**config.mk**
```make
export PLATFORM = asap7
export DESIGN_NAME = mem_access_stage
export DESIGN_NICKNAME = d
export VERILOG_FILES = /design/src/rtl/mem_access_stage.sv
export SDC_FILE = /design/constraint.sdc
export NUM_CORES = 1
export LEC_CHECK = 0
export BUFFER_PORTS_ARGS = -buffer_cell BUFx2_ASAP7_75t_R
export CAP_MARGIN = 20
export CORE_MARGIN = 1
export CORE_UTILIZATION = 45
export CORNER = TC
export CTS_CLUSTER_DIAMETER = 50
export DETAILED_ROUTE_END_ITERATION = 12
export PLACE_DENSITY = 0.77
export SKIP_CTS_REPAIR_TIMING = 1
export SYNTH_ARGS = -nofsm -noshare
export SYNTH_HDL_FRONTEND = slang
export SYNTH_SLANG_ARGS = --single-unit
```
**constraint.sdc**
```tcl
# times in ps, capacitances in fF
create_clock -name clk -period 617 [get_ports clk]
set_clock_uncertainty 20 [all_clocks]
set_input_delay 30.85 -clock clk [delete_from_list [all_inputs] [get_ports clk]]
set_output_delay 30.85 -clock clk [all_outputs]
set_load 1 [all_outputs]
```
**src/rtl/mem_access_stage.sv**
```systemverilog
// Memory access stage: runs a req/ack transaction against variable-latency data
// memory, stalls upstream while it is in flight, and fills the MEM/WB register.
module mem_access_stage #(
    parameter int unsigned TIMEOUT_CYCLES = 16,
    parameter logic [31:0] ERR_RESULT     = 32'h0000_0000
) (
    input  logic        clk,
    input  logic        reset,
    input  logic [31:0] alu_result,
    input  logic [31:0] data2,
    input  logic [31:0] inst,
    input  logic [3:0]  rd,
    input  logic        rwrite,
    input  logic        select_mem,
    input  logic        we,
    input  logic        data_input_s,
    input  logic [31:0] mem_rdata,
    input  logic        mem_ack,
    output logic        mem_req,
    output logic        mem_we,
    output logic [31:0] mem_addr,
    output logic [31:0] mem_wdata,
    output logic [3:0]  mem_be,
    output logic        stall,
    output logic        mem_err,
    output logic [31:0] wb_result,
    output logic [31:0] wb_inst,
    output logic [3:0]  wb_rd,
    output logic        wb_rwrite,
    output logic        wb_valid
);

    // state  | meaning
    // IDLE   | no transaction; a memory op moves to REQ
    // REQ    | mem_req asserted, waiting for mem_ack or timeout
    // DONE   | result ready, stall released, MEM/WB written
    localparam logic [1:0] S_IDLE = 2'd0;
    localparam logic [1:0] S_REQ  = 2'd1;
    localparam logic [1:0] S_DONE = 2'd2;

    localparam logic [7:0] CNT_LAST = 8'(TIMEOUT_CYCLES - 1);

    logic [1:0]  state_q, state_d;
    logic [7:0]  cnt_q, cnt_d;
    logic [31:0] rdata_q, rdata_d;
    logic        abort_q, abort_d;
    logic        err_q, err_d;
    logic [31:0] wb_result_q, wb_result_d;
    logic [31:0] wb_inst_q, wb_inst_d;
    logic [3:0]  wb_rd_q, wb_rd_d;
    logic        wb_rwrite_q, wb_rwrite_d;
    logic        wb_valid_q, wb_valid_d;
    logic [7:0]  load_byte;
    logic [31:0] load_data;
    logic        in_req;

    assign in_req    = (state_q == S_REQ);
    assign stall     = select_mem && (state_q != S_DONE);
    assign mem_req   = in_req;
    assign mem_we    = in_req && we;
    assign mem_addr  = {alu_result[31:2], 2'b00};
    assign mem_wdata = data_input_s ? {4{data2[7:0]}} : data2;
    assign mem_be    = !in_req      ? 4'b0000 :
                       data_input_s ? (4'b0001 << alu_result[1:0]) : 4'b1111;

    always_comb begin
        state_d = state_q;
        cnt_d   = cnt_q;
        rdata_d = rdata_q;
        abort_d = abort_q;
        err_d   = err_q;
        case (state_q)
            S_IDLE: begin
                cnt_d   = 8'd0;
                abort_d = 1'b0;
                if (select_mem) state_d = S_REQ;
            end
            S_REQ: begin
                if (mem_ack) begin
                    rdata_d = mem_rdata;
                    cnt_d   = 8'd0;
                    state_d = S_DONE;
                end else if (cnt_q == CNT_LAST) begin
                    abort_d = 1'b1;
                    err_d   = 1'b1;
                    cnt_d   = 8'd0;
                    state_d = S_DONE;
                end else begin
                    cnt_d = cnt_q + 8'd1;
                end
            end
            S_DONE: begin
                abort_d = 1'b0;
                state_d = S_IDLE;
            end
            default: state_d = S_IDLE;
        endcase
    end

    always_comb begin
        case (alu_result[1:0])
            2'd0:    load_byte = rdata_q[7:0];
            2'd1:    load_byte = rdata_q[15:8];
            2'd2:    load_byte = rdata_q[23:16];
            default: load_byte = rdata_q[31:24];
        endcase
        load_data = data_input_s ? {24'h0, load_byte} : rdata_q;
    end

    // A stalled cycle inserts a bubble; result fields keep their last value.
    always_comb begin
        wb_valid_d  = 1'b0;
        wb_rwrite_d = 1'b0;
        wb_result_d = wb_result_q;
        wb_inst_d   = wb_inst_q;
        wb_rd_d     = wb_rd_q;
        if (!stall) begin
            wb_valid_d  = 1'b1;
            wb_inst_d   = inst;
            wb_rd_d     = rd;
            wb_rwrite_d = rwrite && !(select_mem && abort_q);
            if (select_mem && !we)
                wb_result_d = abort_q ? ERR_RESULT : load_data;
            else
                wb_result_d = alu_result;
        end
    end

    always_ff @(posedge clk) begin
        if (reset) begin
            state_q     <= S_IDLE;
            cnt_q       <= 8'd0;
            rdata_q     <= 32'h0;
            abort_q     <= 1'b0;
            err_q       <= 1'b0;
            wb_result_q <= 32'h0;
            wb_inst_q   <= 32'h0;
            wb_rd_q     <= 4'h0;
            wb_rwrite_q <= 1'b0;
            wb_valid_q  <= 1'b0;
        end else begin
            state_q     <= state_d;
            cnt_q       <= cnt_d;
            rdata_q     <= rdata_d;
            abort_q     <= abort_d;
            err_q       <= err_d;
            wb_result_q <= wb_result_d;
            wb_inst_q   <= wb_inst_d;
            wb_rd_q     <= wb_rd_d;
            wb_rwrite_q <= wb_rwrite_d;
            wb_valid_q  <= wb_valid_d;
        end
    end

    assign mem_err   = err_q;
    assign wb_result = wb_result_q;
    assign wb_inst   = wb_inst_q;
    assign wb_rd     = wb_rd_q;
    assign wb_rwrite = wb_rwrite_q;
    assign wb_valid  = wb_valid_q;

endmodule

```
* Word level (Yosys, flattened, before mapping) *
Cells that the tools add are included.

cells by class
  equal/unequal tests = 10
  reduce and logical (&&, ||, !) cells = 17
  bitwise gates (word level) = 1
  shift-type cells = 1
  $add $sub $neg = 1
  mux-type cells = 18

operator list
  kind                                              count
  2-to-1 mux 32 bit                                 4
  case mux 8 bit (3 select lines)                   1
  2-to-1 mux 8 bit                                  2
  case mux 8 bit (2 select lines)                   1
  adder 8 x 1 -> 8 bit (second input constant)      1
  == test 8 x 4 -> 1 bit (second input constant)    1
  2-to-1 mux 4 bit                                  2
  2-to-1 mux 2 bit                                  3
  != test 2 bit (second input constant)             3
  AND reduction 3 bit                               2
  logical AND 1 bit                                 5
  == test 2 x 1 -> 1 bit (second input constant)    2
  == test 2 bit (second input constant)             2
  logical NOT 2 bit                                 2
  case mux 2 bit (2 select lines)                   1
  AND reduction 2 bit                               2
  nonzero test 2 bit                                2
  OR reduction 2 bit                                2
  << shifter 1 x 2 -> 4 bit (first input constant)  1
  2-to-1 mux 1 bit                                  3
  != test 3 x 2 -> 1 bit (second input constant)    1
  logical NOT 1 bit                                 2
  != test 2 x 1 -> 1 bit (second input constant)    1
  case mux 1 bit (2 select lines)                   1
  NOT 1 bit                                         1

word-level totals
  word-level logic and storage cells = 58
  register bits after elaboration = 114

* Longest topological paths before layout *
  depth after elaboration = 5
  mapped depth = 7
  mapped depth without buffers = 5

* Least setup slack after synthesis *
OpenSTA, ideal clock, no wires.

  path kind = register -> register
  start = register state_q[0]
  end = register rdata_q[23]
  stages on the path, launching flop included = 7
  data arrival time = 214.3 ps
  clock period less this slack = 254.4 ps
  buffers on the path = 1
  slack = 362.6 ps
  cells stage by stage = DFFHQNx1 INVx1 AND2x4 NAND2x2 BUFx2 NAND2x1 OA211x2

on the way
  cells in the longest elaborated chain, start to end = 2

RTL lines
  what                           RTL line  text
  start: declaration             43        logic [1:0] state_q, state_d;
  start signal: assignment       142       state_q <= state_d;
  == test 2 x 1 -> 1 bit         -
  via mem_req                    19        output logic mem_req,
  AND reduction 2 bit (no line)  -
  end signal: assignment         144       rdata_q <= rdata_d;
  end: declaration               45        logic [31:0] rdata_q, rdata_d;

The timed path passes the listed nets, and every way through them passes these cells.
A chain may end at the register's enable or synchronous reset.

* Worst setup path in the final report *
  start = register state_q[1]
  end = output stall

on the way
  cells in the longest elaborated chain, start to end = 2

RTL lines
  what               RTL line  text
  != test 2 bit      58        assign stall = select_mem && (state_q != S_DONE);
  logical AND 1 bit  58
  end: declaration   24        output logic stall,

No other way between the ends.

==> results.yml <==
run_status:
  outcome: "finished with violations"
  failed_checks: "hold timing"
detailed_routing:
  avgRoutedWirePerCell_um: 1.99
  wl_m2_um: 802
  routed_via_density: 6.60
  route.m4.wl_um: 318
  drtPass1Iterations: 4
  drtAntennaViolNets: 0
  num_vias: 7630
  detail_route.drc_violations: 0
  dr_wl_m3_um: 1050
  drtIter0Drc: 197
  routed_wl_um: 2300
timing:
  fmax_mhz: 2420
  fin_setup_tns_ps: 0
  slew_viol_final: 0
  setup_viol_count_final: 0
  timing_hold_violations_final: 24
  fin_crit_sh: 0.671
  fin_crit_ps: 414
  rsz0062_at_grt: "false"
  worst_pin_slew_ps: 277
  slew_headroom: 0.134
  hold-worst-slack_ps: -18.0
die:
  fp.dieW_um: 15.4
  fp.coreArea_um2: 177
  rows: 49
  die_area_um2: 238
  chipHeight_um: 15.4
  pin_count: 281
  start_util: 0.459
run:
  drv_cap: 0
logic_synthesis:
  synth_common_cells: "114 x DFFHQNx1, 104 x OA211x2, 85 x INVx1"
  synthDistinctLibCells: 35
  ys_ff_latch: 114
  yosys.area.top_type_share: 0.409
  syn_area_um2: 81.3
  synth.most_common_cell: "DFFHQNx1"
  ys.warnings.count: 1
  synth_area_per_cell_um2: 0.128
  synth_top_cell_by_area: "DFFHQNx1"
  synth_compound_area_frac: 0.287
  synthCells: 635
  yosys-top-cells-area: "DFFHQNx1 41%, OA211x2 15%, NAND2x1 7.1%, AOI211x1 6.7%, BUFx2 6.5%"
  ys.flop_type: "DFFHQNx1"
  synth-simple-area-share: 0.167
  synthArstFlopShare: 0
  synth-xor-area-share: 0.00789
  yosysSeqAreaShare: 0.409
  synth_fa_ha_area_frac: 0
  synth_comb_area_leader: "compound AO/OA/AOI/OAI gates"
setup_path:
  timing_worst_setup_path_type: "reg -> out"
  worstPathArrival_ps: 363
  cp_data_required_time_ps: 566
  crit_path_end_kind: "output pin"
  reg2regPathDepth: 5
  startpoint_type: "flip-flop"
  cp_max_fo: 54
clocking:
  clockBufferDepth: 2
  clk_latency_ps: 83
  path_clk_slew_ps: 14
  htreeDepth: 4
  cts_buffers: 17
  cts.sinks: 114
  cts_tree: "built"
  cts_root_buf: "BUFx4"
hold_path:
  hold_depth: 3
  hp-class: "in -> reg"
cells_and_area:
  drive_gt1_frac: 0.653
  layout.cells.non_filler: 1156
  finish.net_count: 1184
  areaGrowthSynthToFinish_pct: 44.4
  antenna_cells: 0
global_route:
  grt_pass1_wl_um: 3170
  grt_pass1_vias: 6212
  gr-total-overflow: 0
  grt_use_total: 0.104
  grt_start_max_net_pins: 71
placement:
  io_buffers: 278
  dp_cells: 931
  gp_congestion: 0.596
  hpwl_um: 1590
power:
  power_density_mw_per_mm2: 5320
  finalPower_mw: 0.624
  vdd_drop_max_uv: 1990
  p_leak_nw: 102
-- flip-flops by register name, summed over array words and instances, names as in the netlist, 2 cells and up --
register	cells
state_q	2
wb_inst	32
wb_result	32
rdata_q	32
wb_rd	4
cnt_q	8
-- critical path, cell delays in order (launching register included) --
cell      delay [ps]
DFFHQNx1          84
INVx2             25
AO21x2            33
INVx2             84
BUFx2             48
-- report_power, final --
group	total [mW]	switching, mW	leakage [nW]	internal, mW
combinational	0.129	0.0540	69.4	0.0753
sequential	0.246	0.00903	25.7	0.237
clock	0.249	0.0931	7.32	0.156
total	0.624	0.156	102	0.468
-- worst paths after layout --
kind	startpoint	endpoint	slack [ps]
hold / removal	inst[3]	wb_inst[3]	-18
setup / recovery	state_q[1]	stall	203
hold reg to reg	mem_err	mem_err	34
setup reg to reg	state_q[1]	wb_result[31]	236
-- per-stage QoR --
| stage | worst slack, ps | utilization | area (um^2) |
|---|---|---|---|
| final | 203 | 0.663 | 117 |
| after global routing | 185 | 0.663 | 117 |
| after CTS | 198 | 0.583 | 103 |
| after detailed placement | 222 | 0.554 | 98.2 |
| after global placement | 223 | 0.554 | 98.2 |
| after floorplan | 363 | - | 81.3 |
-- metal layers --
layer  vias up  GRT usage  share of wire
M2        3916      0.225           0.35
M6           0          0              0
M1        2933          -              -
M3         648      0.184           0.46
M7           -          0              0
M4         133     0.0592           0.14
M5           0     0.0473          0.057
-- cell usage in the layout (no fill, tap or decap), drive strengths merged --
| master | instances |
|---|---|
| NOR2 | 1 |
| AO32 | 6 |
| AO22 | 2 |
| XOR2 | 1 |
| OA211 | 104 |
| INV | 94 |
| TIELO | 2 |
| OR5 | 1 |
| AOI21 | 3 |
| OR2 | 40 |
| BUF | 500 |
| AO21 | 43 |
| OR3 | 2 |
| NOR3 | 1 |
| AND3 | 7 |
| AOI211 | 31 |
| AOI221 | 2 |
| AND4 | 1 |
| OR4 | 5 |
| NAND2 | 67 |
| AND2 | 25 |
| DFFHQN | 114 |
| OA21 | 3 |
| XNOR2 | 3 |
-- area by class of cell --
| cell class | count | area (um^2) |
|---|---|---|
| Inverter | 88 | 3.92 |
| Multi-Input combinational cell | 348 | 37.6 |
| Tap cell | 98 | 2.86 |
| Clock inverter | 6 | 0.467 |
| Timing Repair Buffer | 474 | 34.6 |
| Fill cell | 841 | 59.8 |
| Tie cell | 2 | 0.0875 |
| Sequential cell | 114 | 33.2 |
| Clock buffer | 26 | 4.68 |
-- cell families after synthesis --
| logic type | Yosys count |
|---|---|
| simple gates | 150 |
| buf+inv | 172 |
| xor+xnor | 4 |
| other cells | 1 |
| flops | 114 |
| compound gates | 194 |
Note: power is estimated with default switching activity, not from simulation.
